$ cat config.mk
export PLATFORM = asap7
export DESIGN_NAME = dmem_arbiter_flat
export DESIGN_NICKNAME = d
export VERILOG_FILES = /design/src/rtl/dmem_arbiter_pkg.sv /design/src/rtl/dmem_arbiter_if.sv /design/src/rtl/dmem_arbiter_rr_arb2.sv /design/src/rtl/dmem_arbiter.sv /design/src/flat_wrapper.sv
export SDC_FILE = /design/constraint.sdc
export NUM_CORES = 1
export LEC_CHECK = 0
export BUFFER_PORTS_ARGS = -buffer_cell BUFx2_ASAP7_75t_R
export CAP_MARGIN = 0
export CORE_AREA = 1.2 1.2 17.1 17.3
export CORNER = WC
export DETAILED_ROUTE_END_ITERATION = 12
export DIE_AREA = 0 0 18.3 18.5
export SLEW_MARGIN = 20
export SYNTH_ARGS = -nofsm -noshare
export SYNTH_HDL_FRONTEND = slang
export SYNTH_SLANG_ARGS = --single-unit
$ cat constraint.sdc
# times in ps, capacitances in fF
create_clock -name clk -period 1570 [get_ports clk]
set_clock_uncertainty 10 [all_clocks]
set_input_delay 157 -clock clk [delete_from_list [all_inputs] [get_ports clk]]
set_output_delay 157 -clock clk [all_outputs]
set_load 1 [all_outputs]
$ cat src/rtl/dmem_arbiter_pkg.sv
// Shared types and constants for the data-memory arbiter.
// Holds the bus width, the ownership state encoding and a small alignment helper.
package dmem_arbiter_pkg;

    localparam int DMEM_WORD = 64;

    typedef enum logic [1:0] {
        IDLE = 2'd0,
        OWN0 = 2'd1,
        OWN1 = 2'd2
    } arb_state_t;

    // A doubleword access is aligned only when the low three byte-address bits are zero.
    function automatic logic is_misaligned(input logic [2:0] low_bits);
        return low_bits != 3'b000;
    endfunction

endpackage

$ cat src/rtl/dmem_arbiter_if.sv
// Request/response bus between the two requesters and the data-memory arbiter.
// The master side drives requests; the slave side returns grants and read responses.
interface dmem_arbiter_if
    import dmem_arbiter_pkg::*;
#(
    parameter int WORD = DMEM_WORD
) ();

    logic [1:0]      req_valid;
    logic [1:0]      req_we;
    logic [1:0]      req_lock;
    logic [WORD-1:0] req_addr0;
    logic [WORD-1:0] req_addr1;
    logic [WORD-1:0] req_wdata0;
    logic [WORD-1:0] req_wdata1;
    logic [1:0]      req_ready;
    logic [1:0]      rsp_valid;
    logic [WORD-1:0] rsp_data;

    modport master (
        output req_valid, req_we, req_lock, req_addr0, req_addr1, req_wdata0, req_wdata1,
        input  req_ready, rsp_valid, rsp_data
    );

    modport slave (
        input  req_valid, req_we, req_lock, req_addr0, req_addr1, req_wdata0, req_wdata1,
        output req_ready, rsp_valid, rsp_data
    );

endinterface

$ cat src/rtl/dmem_arbiter_rr_arb2.sv
// Two-way round-robin grant: a lone requester always wins, a tie goes to ptr.
// next_ptr points away from whoever was granted so the other side wins the next tie.
module dmem_arbiter_rr_arb2 (
    input  logic [1:0] valid,
    input  logic       ptr,
    output logic [1:0] grant,
    output logic       next_ptr
);

    always_comb begin
        grant = valid;
        if (valid == 2'b11) begin
            grant = ptr ? 2'b10 : 2'b01;
        end
        next_ptr = ptr;
        if (grant[0]) begin
            next_ptr = 1'b1;
        end else if (grant[1]) begin
            next_ptr = 1'b0;
        end
    end

endmodule

$ cat src/rtl/dmem_arbiter.sv
// Two-requester arbiter in front of the single-port data memory: round-robin grants,
// bus lock for read-modify-write with a timeout watchdog, registered read responses.
module dmem_arbiter
    import dmem_arbiter_pkg::*;
#(
    parameter int WORD     = DMEM_WORD,
    parameter int MAX_LOCK = 16,
    parameter int CNT_W    = 5
) (
    input  logic            clk,
    input  logic            rst,
    dmem_arbiter_if.slave   bus,
    output logic            MemRead,
    output logic            MemWrite,
    output logic [WORD-1:0] mem_addr,
    output logic [WORD-1:0] mem_wdata,
    input  logic [WORD-1:0] mem_rdata,
    output logic            err_misalign,
    output logic            err_lock_to
);

    arb_state_t      state;
    logic            rr_ptr;
    logic            arb_next_ptr;
    logic            sel;
    logic            own_idx;
    logic            timeout;
    logic [1:0]      arb_grant;
    logic [1:0]      grant;
    logic [1:0]      rd_grant;
    logic [1:0]      block;
    logic [CNT_W-1:0] lock_cnt;
    logic [1:0]      rsp_valid_q;
    logic [WORD-1:0] rsp_data_q;

    dmem_arbiter_rr_arb2 u_rr (
        .valid    (bus.req_valid),
        .ptr      (rr_ptr),
        .grant    (arb_grant),
        .next_ptr (arb_next_ptr)
    );

    // Grants are gated by rst so every output reads zero while reset is held.
    always_comb begin
        grant = 2'b00;
        if (!rst) begin
            case (state)
                IDLE:    grant = arb_grant;
                OWN0:    grant = {1'b0, bus.req_valid[0]};
                OWN1:    grant = {bus.req_valid[1], 1'b0};
                default: grant = 2'b00;
            endcase
        end
    end

    assign sel      = grant[1];
    assign own_idx  = (state == OWN1);
    assign rd_grant = grant & ~bus.req_we;
    assign timeout  = (state != IDLE) && bus.req_lock[own_idx] &&
                      (lock_cnt == CNT_W'(MAX_LOCK));

    always_comb begin
        MemRead   = 1'b0;
        MemWrite  = 1'b0;
        mem_addr  = '0;
        mem_wdata = '0;
        if (grant != 2'b00) begin
            MemWrite  = bus.req_we[sel];
            MemRead   = ~bus.req_we[sel];
            mem_addr  = sel ? bus.req_addr1 : bus.req_addr0;
            mem_wdata = sel ? bus.req_wdata1 : bus.req_wdata0;
        end
    end

    assign bus.req_ready = grant;
    assign bus.rsp_valid = rsp_valid_q;
    assign bus.rsp_data  = rsp_data_q;

    always_ff @(posedge clk or posedge rst) begin
        if (rst) begin
            state        <= IDLE;
            rr_ptr       <= 1'b0;
            lock_cnt     <= '0;
            block        <= 2'b00;
            rsp_valid_q  <= 2'b00;
            rsp_data_q   <= '0;
            err_misalign <= 1'b0;
            err_lock_to  <= 1'b0;
        end else begin
            rsp_valid_q <= rd_grant;
            if (rd_grant != 2'b00) begin
                rsp_data_q <= mem_rdata;
            end
            if (grant != 2'b00 && is_misaligned(mem_addr[2:0])) begin
                err_misalign <= 1'b1;
            end
            // A timed-out owner may relock only after it has let go of req_lock once.
            block <= block & bus.req_lock;
            case (state)
                IDLE: begin
                    if (grant != 2'b00) begin
                        rr_ptr <= arb_next_ptr;
                        if (bus.req_lock[sel] && !block[sel]) begin
                            state    <= sel ? OWN1 : OWN0;
                            lock_cnt <= CNT_W'(1);
                        end
                    end
                end
                OWN0, OWN1: begin
                    if (grant != 2'b00) begin
                        rr_ptr <= ~own_idx;
                    end
                    if (!bus.req_lock[own_idx]) begin
                        state    <= IDLE;
                        lock_cnt <= '0;
                    end else if (timeout) begin
                        state          <= IDLE;
                        lock_cnt       <= '0;
                        err_lock_to    <= 1'b1;
                        rr_ptr         <= ~own_idx;
                        block[own_idx] <= 1'b1;
                    end else begin
                        lock_cnt <= lock_cnt + CNT_W'(1);
                    end
                end
                default: begin
                    state    <= IDLE;
                    lock_cnt <= '0;
                end
            endcase
        end
    end

endmodule

$ cat src/flat_wrapper.sv
// flat-port wrapper written by rule: the top's interface ports become plain ports
module dmem_arbiter_flat import dmem_arbiter_pkg::*;
#(
    parameter int WORD     = DMEM_WORD,
    parameter int MAX_LOCK = 16,
    parameter int CNT_W    = 5
)
  (clk, rst, MemRead, MemWrite, mem_addr, mem_wdata, mem_rdata, err_misalign, err_lock_to, bus_req_valid, bus_req_we, bus_req_lock, bus_req_addr0, bus_req_addr1, bus_req_wdata0, bus_req_wdata1, bus_req_ready, bus_rsp_valid, bus_rsp_data);
  dmem_arbiter_if #(.WORD(WORD)) bus_i ();
  input  logic clk;
  input  logic rst;
  output logic MemRead;
  output logic MemWrite;
  output logic [WORD-1:0] mem_addr;
  output logic [WORD-1:0] mem_wdata;
  input  logic [WORD-1:0] mem_rdata;
  output logic err_misalign;
  output logic err_lock_to;
  input wire logic [$bits(bus_i.req_valid)-1:0] bus_req_valid;
  input wire logic [$bits(bus_i.req_we)-1:0] bus_req_we;
  input wire logic [$bits(bus_i.req_lock)-1:0] bus_req_lock;
  input wire logic [$bits(bus_i.req_addr0)-1:0] bus_req_addr0;
  input wire logic [$bits(bus_i.req_addr1)-1:0] bus_req_addr1;
  input wire logic [$bits(bus_i.req_wdata0)-1:0] bus_req_wdata0;
  input wire logic [$bits(bus_i.req_wdata1)-1:0] bus_req_wdata1;
  output wire logic [$bits(bus_i.req_ready)-1:0] bus_req_ready;
  output wire logic [$bits(bus_i.rsp_valid)-1:0] bus_rsp_valid;
  output wire logic [$bits(bus_i.rsp_data)-1:0] bus_rsp_data;
  assign bus_i.req_valid = bus_req_valid;
  assign bus_i.req_we = bus_req_we;
  assign bus_i.req_lock = bus_req_lock;
  assign bus_i.req_addr0 = bus_req_addr0;
  assign bus_i.req_addr1 = bus_req_addr1;
  assign bus_i.req_wdata0 = bus_req_wdata0;
  assign bus_i.req_wdata1 = bus_req_wdata1;
  assign bus_req_ready = bus_i.req_ready;
  assign bus_rsp_valid = bus_i.rsp_valid;
  assign bus_rsp_data = bus_i.rsp_data;
  dmem_arbiter #(.WORD(WORD), .MAX_LOCK(MAX_LOCK), .CNT_W(CNT_W)) u_core (.clk(clk), .rst(rst), .bus(bus_i), .MemRead(MemRead), .MemWrite(MemWrite), .mem_addr(mem_addr), .mem_wdata(mem_wdata), .mem_rdata(mem_rdata), .err_misalign(err_misalign), .err_lock_to(err_lock_to));
endmodule
Word-level counts from Yosys, hierarchy flattened:

Cells that the tools add are included.

* flip-flop bits (word level): 78
* input bits: 328
* logic and storage cells: 84

* $add $sub $neg: 1
* order comparisons: 3
* equal/unequal tests: 8
* muxes and demuxes: 41
* bitwise gates (word level): 6
* reduce and logical (&&, ||, !) cells: 17

Operator list (number)
* 64-bit 2-to-1 mux: 4
* 2-bit 2-to-1 mux: 11
* 5-bit 2-to-1 mux: 4
* 1-bit 2-to-1 mux: 17
* 5-bit one-hot mux with 2 select lines: 1
* 3-bit AND reduction: 3
* 2-bit nonzero test: 4
* 2-bit one-hot mux with 3 select lines: 1
* 5-bit by 1-bit adder with 5-bit output (second input constant): 1
* 5-bit == test (second input constant): 1
* 1-bit logical AND: 5
* 2-bit AND: 2
* 2-bit == test (second input constant): 2
* 1-bit by 2-bit less-than comparator with 1-bit output (second input constant): 2
* 2-bit by 1-bit != test with 1-bit output (second input constant): 2
* 2-bit one-hot mux with 2 select lines: 1
* 3-bit by 1-bit != test with 1-bit output (second input constant): 1
* 3-bit by 2-bit != test with 1-bit output (second input constant): 1
* 3-bit nonzero test: 1
* 2-bit by 1-bit == test with 1-bit output (second input constant): 1
* 2-bit zero test: 1
* 1-bit NOT: 2
* 2-bit NOT: 1
* 2-bit bitwise OR: 1
* 6 further kinds: 6

Depth between registers and ports, before layout:

Gate-level depths: netlist of run 1.

* word-level depth: 11
* gate-level depth with buffers: 9

Modules after synthesis:

Synthesis of run 1 repeated with hierarchy kept, for this count alone.

* cells, all modules: 677
* area, all modules: 81.473 um^2

By module, submodules not included
* dmem_arbiter: times used 1, cells each 671, area each 80.846 um^2, sequential area each 29.568 um^2
* dmem_arbiter_rr_arb2: times used 1, cells each 6, area each 0.627 um^2, sequential area each 0.000 um^2

Worst setup path before layout of run 1:

Ideal clock, no wire load.

* kind: input port to output port
* start point: in rst
* end point: out mem_addr[10]
* data arrival time: 798.9 ps
* required time: 1403.0 ps
* path slack: 604.1 ps
* stages on the path: 6
* path buffers: 3
* cell sequence: INVx1 > OA211x2 > BUFx6f > BUFx2 > BUFx2 > AO22x1

* cells in the longest elaborated chain, start to end: 3
* elaborated cells between the ends (all ways): 4
* classes of those cells: mux: 3; reduce/logical: 1

RTL lines
* start, declared: line flat_wrapper.sv:11 `input logic rst;`
* 2-bit 2-to-1 mux *: line dmem_arbiter.sv:46 `if (!rst) begin`
* 64-bit 2-to-1 mux / 2-bit nonzero test (equally long branches): line dmem_arbiter.sv:70, dmem_arbiter.sv:67
* 64-bit 2-to-1 mux *: line dmem_arbiter.sv:67 `if (grant != 2'b00) begin`
* end, declared: line flat_wrapper.sv:14 `output logic [WORD-1:0] mem_addr;`

Every way passes the cells marked *; elsewhere a longest branch is shown, timed or not.

Worst setup path after layout of run 1:

* start point: in rst
* end point: reg u_core.rsp_data_q[37] (netlist: u_core.bus.rsp_data[37])

* cells in the longest elaborated chain, start to end: 3

RTL lines
* 2-bit 2-to-1 mux: line dmem_arbiter.sv:46
* 2-bit AND: line dmem_arbiter.sv:58 `assign rd_grant = grant & ~bus.req_we;`
* 2-bit nonzero test: line dmem_arbiter.sv:91 `if (rd_grant != 2'b00) begin`
* end signal, assigned: line dmem_arbiter.sv:92 `rsp_data_q <= mem_rdata;`
* end, declared: line dmem_arbiter.sv:34 `logic [WORD-1:0] rsp_data_q;`

No other way between the ends.
A chain may end at the register's enable or synchronous reset.

==> summary.md, run 1 <==
| Metric | Value |
|---|---|
| RSZ-0062 raised after global routing | no |
| Largest net degree at the start of global routing | between 100 and 150 |
| Share of cells above drive strength 1 | 56.0% |
| Postcts setup bufs | 0 |
| Clk buf depth | 2 |
| Initial Util | between 20% and 30% |
| Port Buf Inserts | between 500 and 600 |
| Routed wl M3 | about 1.2 mm |
| Reg2reg setup slack | slightly below 700 ps |
| Clock sinks | roughly 80 |
| CTS Hold Bufs | 0 |
| Area growth syn-to-layout | 57.8% |
| Largest fanout on the critical path | between 70 and 80 |
| Hold Slack | between 70 and 80 ps |
| Path type of the worst setup path | input pin to flop |
| Final setup vio count | 0 |
| Cells after DPL | around 1200 |
| FF-to-FF path depth | 7 |
| Final nets | approximately 1400 |
| M2 WL | around 990 um |
| Period minus WS final | ~910 ps |
| Total negative slack | 0 ps |
| Commonest non-fill, non-tap cell in the layout | BUFx2 |
| Avg Synthesized Cell Area | between 0.1 and 0.15 um^2 |
| Total I/O pin count | 528 |
| Max-cap violations | 0 |
| Slew @ Worst Pin | 223 ps |
| Clock Latency Late Sink | approximately 95 ps |
| Critical Path Sink | u_core.bus.rsp_data[37] |
| Commonest cells after routing, fill and taps aside | BUFx2 (529), AO22x1 (130), INVx1 (81), DFFASRHQNx1 (78), TIEHIx1 (78) |
| CP Launch Point | rst |
| Yosys cell types | 30 |
| Clock Pin Slew Worst Setup and Hold Paths | approximately 40 ps |
| Die area | 339 um^2 |
| Initial drt markers | 156 |
| CTS tree | built |
| Leakage dissipation | between 1000 and 1500 nW |
| Synth area leaders | DFFASRHQNx1 (40%), AO22x1 (23%), NOR2x1 (8.1%), AO21x2 (6.9%), INVx1 (4.9%) |
| Slew Viols, Final | 0 |
| F_max | 1.10 GHz |
| Die height | approximately 19 um |
| Cell Area, Placed | 114 um^2 |
| Hpwl dp | 2.77 mm |
| M4 WL | 599 um |
| Status | finished clean |
| Vias in the first global route | around 7400 |
| Netlist Area Pre-Place | about 74 um^2 |
| Design Area, Final | ~120 um^2 |
| PostCTS Resize Cnt | 0 |
| First-pass GRT wire length | around 4.5 mm |
| Drt pass-1 iters | 4 |
| Routed len/inst | between 2 and 3 um |
| CP arrival | about 1000 ps |
| Total track usage | 10.9% |
| CTS buffer count | 9 |
| Die Width | around 18 um |
| Final GP Congestion | 0.594 |
| Critical register-to-register path endpoint | u_core.bus.rsp_data[37] |
| Cell area power density | around 2100 nW/um^2 |
| Hold Path Class | input pin to flop |
| Crit end category | flop |
| Synth warnings | 1 |
| Worst vdd ir | around 0.00077 V |
| Critical Path Source Type | input pin |
| Post-Route WL | ~3.2 mm |
| Drt drc | 0 |
| Final Hold Vio Count | 0 |
| Row count | 59 |
| Total grt overflow | 0 |
| FF+latch count, synth | 78 |
| Area leader, netlist | DFFASRHQNx1 |
| Reg-to-Reg Start | u_core.state[0] |
| Worst slew margin | ~30% |
| Final Util | between 40 and 50% |
| Part of the cycle the worst path needs | between 50% and 60% |
| Via count | 7733 |
| Share of the synthesized area in the top cell type | 40.2% |
| Crit path required time | around 1600 ps |
| Diode count | 0 |
| Antenna-violating nets left | 0 |
| Vias per cell | about 6.3 |
| Core box area | 252 um^2 |
| Post-synthesis sequential area ratio | about two fifths |
| Cells after Synth | ~520 |
| Setup ws final | between 600 and 700 ps |
| Setup WS pre-CTS | 582 ps |
| H-tree Lvls | 3 |
| Non-Filler Instances | 1220 |
| Total power | 0.249 mW |
| Root buffer cell | BUFx4 |
[logic make-up after synthesis]
group	Yosys count	synth area share, %
buf+inv	132	12.5
simple gates	91	11.0
other cells	1	0.0594
flops	78	40.2
xor+xnor	1	0.218
compound gates	221	36.0
[synth_stat cells]
| cell type | instances |
|---|---|
| NAND2x1 | 7 |
| AOI21x1 | 1 |
| OA21x2 | 4 |
| AND4x1 | 2 |
| OR3x1 | 2 |
| AND3x1 | 4 |
| BUFx2 | 32 |
| OR2x2 | 2 |
| BUFx6f | 8 |
| BUFx3 | 3 |
| AO22x2 | 1 |
| INVx1 | 82 |
| OR4x1 | 1 |
| NOR2x1 | 68 |
| AO32x1 | 1 |
| BUFx12f | 7 |
| AND2x2 | 2 |
| XOR2x2 | 1 |
| DFFASRHQNx1 | 78 |
| AO21x2 | 50 |
| TIEHIx1 | 1 |
| AND5x1 | 1 |
| AO21x1 | 23 |
| OR5x1 | 1 |
| AO22x1 | 130 |
| AND2x4 | 1 |
| AO221x1 | 4 |
| OA211x2 | 4 |
| AOI211x1 | 2 |
| AOI22x1 | 1 |
[worst min path at each step]
stage	startpoint	to	cells after the start
6_report	mem_rdata[58]	u_core.bus.rsp_data[58]	2
5_1_grt	mem_rdata[4]	u_core.bus.rsp_data[4]	2
4_1_cts	mem_rdata[1]	u_core.bus.rsp_data[1]	2
3_5_place_dp	u_core.err_lock_to	u_core.err_lock_to	2
3_3_place_gp	u_core.err_lock_to	u_core.err_lock_to	2
2_1_floorplan	u_core.err_lock_to	u_core.err_lock_to	2
[power breakdown]
group	internal (mW)	switching [mW]	total, mW
Combinational	0.0742	0.0564	0.132
Sequential	0.0720	0.0163	0.0885
Clock	0.0104	0.0183	0.0288
[worst max-delay path, cell delays in order]
cell and delay [ps]:
BUFx2 30, INVx3 90, OA211x2 145, AO22x2 125
BUFx2 136, BUFx5 151, NOR2x1 44, AO21x2 45
[layer usage]
layer	part of all wire (%)	vias to the layer above	global-route usage (%)
M1	-	2897	-
M2	31	3805	19.5
M3	37	731	17.2
M4	19	300	10.2
M5	13	0	8.13
M6	0	0	0
M7	0	-	0
[flip-flops by register name, summed over array words and instances (netlist names)]
signal,cells
u_core.lock_cnt,5
u_core.bus.rsp_valid,2
u_core.rr_ptr,1
u_core.err_lock_to,1
u_core.err_misalign,1
u_core.block,2
u_core.bus.rsp_data,64
u_core.state,2
[cell type report]
type                    count  area (um^2)
clock inverters             7        0.714
repair buffers            535         39.7
fillers                  1433          136
inverters                  82         3.62
flip-flops and latches     78         29.6
clock buffers               9        0.919
well taps                 118         3.44
tie cells                  78         3.41
multi-input cells         313         34.8
Note: power is estimated with default switching activity, not from simulation.
==> inputs of run 2 (changes only) <==
==> constraint.sdc (replaced) <==
# times in ps, capacitances in fF
create_clock -name clk -period 940 [get_ports clk]
set_clock_uncertainty 10 [all_clocks]
set_input_delay 94 -clock clk [delete_from_list [all_inputs] [get_ports clk]]
set_output_delay 94 -clock clk [all_outputs]
set_load 1 [all_outputs]
==> run 2 against run 1 <==
Against the previous run:
- count of clock-buffer cells in the layout rose by 5
- sequential power rose by 66%
- cell count did not move
- via count rose by 0.66%
- power rose by 68%
- sequential cell count did not move
- hold slack got worse by 62 ps
- critical path depth fell by 1
==> summary.md, run 2 (synthesized netlist as in run 1, its figures left out) <==
| Metric | Value |
|---|---|
| Status | finished clean |
| CTS tree | built |
| Die Width | 18.3 um |
| Diode count | 0 |
| CP top delay family | buffers and inverters |
| Part of the cycle the worst path needs | about three quarters |
| Cell Area, Placed | around 110 um^2 |
| PostCTS Resize Cnt | 0 |
| Drt drc | 0 |
| Root buffer cell | BUFx4 |
| Area growth syn-to-layout | 58.4% |
| Slew @ Worst Pin | 221 ps |
| Final GP Congestion | a little under 0.6 |
| Hold path start | mem_rdata[3] |
| Routed len/inst | 2.67 um |
| CTS Hold Bufs | 0 |
| RSZ-0062 raised after global routing | no |
| CP arrival | between 600 and 700 ps |
| Hold Path Class | input pin to flop |
| Crit end category | output port |
| Reg-to-Reg Start | u_core.state[1] |
| Most common cell on crit path | BUFx16f |
| Period minus WS final | a little over 700 ps |
| Setup WS pre-CTS | around 330 ps |
| Final setup vio count | 0 |
| Clock network power share | roughly an eighth |
| Total track usage | 11.1% |
| F_max | approximately 1.4 GHz |
| Post-Route WL | 3.26 mm |
| Via count | 7784 |
| Setup ws final | 216 ps |
| Switch Pwr | ~0.15 mW |
| Critical path depth in cells | 7 |
| Slew Viols, Final | 0 |
| Total power | around 0.42 mW |
| Critical Path Source Type | flop |
| Hpwl dp | between 2 and 3 mm |
| Switching Fraction | 35.2% |
| Commonest cells after routing, fill and taps aside | BUFx2 (529), AO22x1 (130), INVx1 (81), DFFASRHQNx1 (78), TIEHIx1 (78) |
| Critical register-to-register path endpoint | u_core.bus.rsp_data[39] |
| Antenna-violating nets left | 0 |
| Core box area | roughly 250 um^2 |
| Max-cap violations | 0 |
| Postcts setup bufs | 0 |
| Initial drt markers | between 200 and 250 |
| Worst slew margin | a little under a third |
| Port Buf Inserts | between 500 and 600 |
| Path type of the worst setup path | flop to output port |
| Sequential share of power | a little over a third |
| CP Launch Point | u_core.state[1] |
| FF-to-FF path depth | 5 |
| Row count | 59 |
| Final Hold Vio Count | 0 |
| Vias per cell | between 6 and 7 |
| Filler instances | between 1000 and 1500 |
| Int Power | 0.270 mW |
| Cell area power density | around 3600 nW/um^2 |
| Commonest non-fill, non-tap cell in the layout | BUFx2 |
| Largest net degree at the start of global routing | 137 |
| Worst vdd ir | 0.00128 V |
| Clock sinks | between 70 and 80 |
| First-pass GRT wire length | 4.56 mm |
| Largest fanout on the critical path | 63 |
| Crit-path max cell delay | ~140 ps |
| Design Area, Final | approximately 120 um^2 |
| Vias in the first global route | around 7400 |
| Die area | about 340 um^2 |
| Worst Path Buf+Inv | 4 |
| Clk buf depth | 2 |
| H-tree Lvls | 3 |
| Leakage dissipation | ~1200 nW |
| Total grt overflow | 0 |
| CTS buffer count | 9 |
| CP max-delay cell | DFFASRHQNx1 |
| Comb pwr share | a little over half |
| Total negative slack | 0 ps |
| Max FFs per register | 64 |
| Critical Path, Cell by Cell | AND2x4 > OA211x2 > BUFx5 > BUFx16f > BUFx16f > AO22x1 > BUFx2 |
| Clock Latency Late Sink | ~94 ps |
| Initial Util | between 20% and 30% |
| Share of cells above drive strength 1 | approximately 56% |
| Drt pass-1 iters | 4 |
| Die height | approximately 19 um |
| Total I/O pin count | 528 |
| Crit path required time | roughly 840 ps |
| Reg2reg setup slack | 345 ps |
| Critical Path Sink | mem_addr[29] |
| Clock Pin Slew Worst Setup and Hold Paths | approximately 38 ps |
| Final nets | ~1400 |
run 2: power by group through the flow:
| stage | Sequential (mW) | Clock (mW) | Combinational, mW |
|---|---|---|---|
| floorplan | 0.144 | 0 | 0.141 |
| global placement | 0.149 | 0 | 0.220 |
| detailed placement | 0.149 | 0 | 0.221 |
| CTS | 0.148 | 0.0519 | 0.222 |
| global route | 0.150 | 0.0542 | 0.235 |
| finish | 0.147 | 0.0506 | 0.221 |
run 2: worst min path at each step:
stage | end | slack [ps] | cells past startpoint
after global routing | u_core.bus.rsp_data[55] | 6 | 2
after global placement | u_core.err_lock_to | 89 | 2
after CTS | u_core.bus.rsp_data[55] | 11 | 2
after detailed placement | u_core.err_lock_to | 91 | 2
after floorplan | u_core.block[1] | 87 | 1
final | u_core.bus.rsp_data[3] | 14 | 2
run 2: layout make-up:
cell class                 instances  area [um^2]  share of cell area, %
tap                              118         3.44                   2.95
clock buffer                      14         1.62                   1.39
sequential                        78         29.6                   25.4
timing repair buffer             535         40.0                   34.3
multi-input combinational        313         34.8                   29.8
tie                               78         3.41                   2.93
clock inverter                     2        0.160                  0.138
inverter                          82         3.62                   3.10
run 2: per-stage QoR:
step	hold slack, ps	cells	utilization, %
after CTS	11.5	1217	45.9
after floorplan	86.7	601	-
after global placement	88.6	1201	45.2
final	13.7	1220	46.2
after global routing	6.25	1220	46.2
after detailed placement	90.6	1201	45.2
run 2: worst register-to-register path: stages (launching register included):
cell	delay [ps]
DFFASRHQNx1	137
AND2x4	57
AOI211x1	35
AO22x2	111
BUFx6f	97
AO21x2	118
run 2: routing by layer:
layer | GRT usage (%) | share of wire, % | routed length (um)
M7 | 0 | 0 | 0
M6 | 0 | 0 | 0
M5 | 9.14 | 15 | 480
M4 | 9.88 | 18 | 587
M3 | 16.9 | 36 | 1170
M2 | 20.3 | 31 | 1020
==> inputs of run 3 (changes only) <==
--- a/config.mk
+++ b/config.mk
@@ -7,10 +7,11 @@
 export LEC_CHECK = 0
 export BUFFER_PORTS_ARGS = -buffer_cell BUFx2_ASAP7_75t_R
 export CAP_MARGIN = 0
-export CORE_AREA = 1.2 1.2 17.1 17.3
+export CORE_AREA = 1.2 1.2 17 17.2
 export CORNER = WC
 export DETAILED_ROUTE_END_ITERATION = 12
-export DIE_AREA = 0 0 18.3 18.5
+export DIE_AREA = 0 0 18.2 18.4
+export PLACE_DENSITY = 0.67
 export SLEW_MARGIN = 20
 export SYNTH_ARGS = -nofsm -noshare
 export SYNTH_HDL_FRONTEND = slang
==> constraint.sdc (replaced) <==
# times in ps, capacitances in fF
create_clock -name clk -period 600 [get_ports clk]
set_clock_uncertainty 10 [all_clocks]
set_input_delay 60 -clock clk [delete_from_list [all_inputs] [get_ports clk]]
set_output_delay 60 -clock clk [all_outputs]
set_load 1 [all_outputs]
==> run 3 against run 2 <==
Against the previous run:
- non-clock buffer count is 79 higher
- global-route usage is 0.24 points higher
- critical path depth is 1 lower
- first-iteration DRC count is 8.2% lower
- cell count is 6.3% higher
- core utilization is 3.5 points higher
- die area is 1.1% lower
- sequential power is 56% higher
==> summary.md, run 3 (synthesized netlist as in run 1, its figures left out) <==
| Metric | Value |
|---|---|
| Cell area power density | between 5000 and 6000 nW/um^2 |
| Status | finished clean |
| Total grt overflow | 0 |
| Post-Route WL | ~3.3 mm |
| Clock network power share | a little under an eighth |
| Critical Path Sink | mem_addr[17] |
| Leakage dissipation | 1310 nW |
| Reg2reg setup slack | about 140 ps |
| GR Util M3 | between 10% and 20% |
| Core box area | between 200 and 250 um^2 |
| Initial drt markers | about 230 |
| Slew @ Worst Pin | around 200 ps |
| Vias in the first global route | approximately 8100 |
| Reg-to-Reg Start | u_core.state[1] |
| Cell Area, Placed | about 110 um^2 |
| Part of the cycle the worst path needs | a little over nine tenths |
| Final GP Congestion | approximately 0.60 |
| Port Buf Inserts | 527 |
| Final Hold Vio Count | 0 |
| Total power | roughly 0.66 mW |
| Period minus WS final | ~580 ps |
| Row count | 58 |
| Largest fanout on the critical path | 44 |
| First-pass GRT wire length | ~4.6 mm |
| Via count | between 8000 and 9000 |
| H-tree Lvls | 3 |
| Int Power | roughly 0.42 mW |
| Slew Viols, Final | 0 |
| F_max | 1.72 GHz |
| Vias per cell | ~6.2 |
| Clock Pin Slew Worst Setup and Hold Paths | between 40 and 50 ps |
| Die area | about 330 um^2 |
| CP Launch Point | u_core.state[1] |
| Drt pass-1 iters | 4 |
| CTS tree | built |
| Diode count | 0 |
| Switching Fraction | 36.1% |
| Final Util | between 40% and 50% |
| Hold Path Class | input pin to flop |
| Routed len/inst | approximately 2.6 um |
| Die Width | 18.2 um |
| Total track usage | between 10% and 20% |
| Crit path required time | 530 ps |
| Setup WS pre-CTS | 102 ps |
| Total I/O pin count | between 500 and 600 |
| Critical Path Source Type | flop |
| Hpwl dp | between 2 and 3 mm |
| M2 usage | a little under 20% |
| Drt drc | 0 |
| Path type of the worst setup path | flop to output port |
| Worst vdd ir | 0.00233 V |
| Comb pwr share | between 50% and 60% |
| Share of cells above drive strength 1 | 59.1% |
| Max-cap violations | 0 |
| Switch Pwr | 0.239 mW |
| Sequential share of power | between 30% and 40% |
| Commonest cells after routing, fill and taps aside | BUFx2 (605), AO22x1 (128), INVx1 (81), DFFASRHQNx1 (78), TIEHIx1 (78) |
| Final nets | 1504 |
| Worst slew margin | slightly below 40% |
| Initial Util | between 20% and 30% |
| GRT M4 Usage | 10.6% |
| Clock sinks | 78 |
| Area growth syn-to-layout | 66.3% |
| CTS buffer count | 9 |
| Hold depth | 3 |
| RSZ-0062 raised after global routing | yes |
| Die height | between 15 and 20 um |
| Design Area, Final | 122 um^2 |
| Setup ws final | roughly 20 ps |
| Commonest non-fill, non-tap cell in the layout | BUFx2 |
| Clk buf depth | 2 |
| Clock Latency Late Sink | roughly 93 ps |
| Critical register-to-register path endpoint | u_core.bus.rsp_data[42] |
| Crit end category | output port |
| Final setup vio count | 0 |
| M2 WL | around 950 um |
| FF-to-FF path depth | 6 |
| Largest net degree at the start of global routing | 98 |
| M4 WL | 663 um |
| Root buffer cell | BUFx4 |
| Routed wl M3 | about 1.3 mm |
| Top Usage Layer GRT | M2 |
| CP arrival | 510 ps |
| Max FFs per register | 64 |
| Antenna-violating nets left | 0 |
[run 3: cell types whose count changed in the layout (fill, tap and decap cells not counted), moves of 2 or more]
cell and delta:
AO22x2 +2, BUFx2 +76, BUFx8 -2, BUFx5 +2, BUFx6f +2, AO22x1 -2
INVx5 +3
[run 3: repair_timing]
| action | CTS | global route |
|---|---|---|
| pin swaps | 0 | 0 |
| resized for setup | 1 | 2 |
| hold endpoints to repair | 68 | 8 |
| setup endpoints to repair | 5 | 6 |
| setup buffers | 1 | 0 |
| cloned | 0 | 0 |
| hold buffers | 68 | 3 |
[run 3: through the flow]
step	hold slack [ps]	setup TNS, ps	cells
after floorplan	52.7	0	601
after global placement	86.1	0	1207
after detailed placement	86.6	0	1207
after CTS	4.08	0	1292
after global routing	0.138	-11.9	1297
final	7.19	0	1297
[run 3: critical path, stage by stage (launching register included)]
cell	delay, ps
DFFASRHQNx1	105
AND2x4	44
AOI211x1	28
BUFx2	56
BUFx5	66
AO22x1	64
BUFx2	34
[run 3: worst min-delay path by stage]
stage / startpoint / endpoint / slack [ps]
global route: mem_rdata[0] / u_core.bus.rsp_data[0] / 0.1
finish: mem_rdata[58] / u_core.bus.rsp_data[58] / 7
detailed placement: mem_rdata[0] / u_core.bus.rsp_data[0] / 87
CTS: mem_rdata[0] / u_core.bus.rsp_data[0] / 4
floorplan: bus_req_lock[1] / u_core.block[1] / 53
global placement: mem_rdata[3] / u_core.bus.rsp_data[3] / 86
[run 3: cell type report]
class / count / area [um^2]
Tie cell: 78 / 3.41
Multi-Input combinational cell: 313 / 34.8
Tap cell: 116 / 3.38
Clock buffer: 11 / 1.20
Sequential cell: 78 / 29.6
Inverter: 82 / 3.62
Fill cell: 1417 / 124
Clock inverter: 5 / 0.700
Timing Repair Buffer: 614 / 45.7
[run 3: power by group through the flow]
| stage | Clock, mW | Combinational, mW | Sequential, mW |
|---|---|---|---|
| 2_1_floorplan | 0 | 0.221 | 0.225 |
| 5_1_grt | 0.0817 | 0.378 | 0.233 |
| 4_1_cts | 0.0782 | 0.358 | 0.229 |
| 3_5_place_dp | 0 | 0.348 | 0.233 |
| 3_3_place_gp | 0 | 0.347 | 0.232 |
| 6_report | 0.0763 | 0.356 | 0.229 |
[run 3: per-layer routing]
| layer | vias up | share of wire (%) |
|---|---|---|
| M1 | 3055 | - |
| M2 | 3935 | 29 |
| M3 | 752 | 38 |
| M4 | 336 | 20 |
| M5 | 2 | 13 |
| M6 | 0 | 0 |
| M7 | - | 0 |
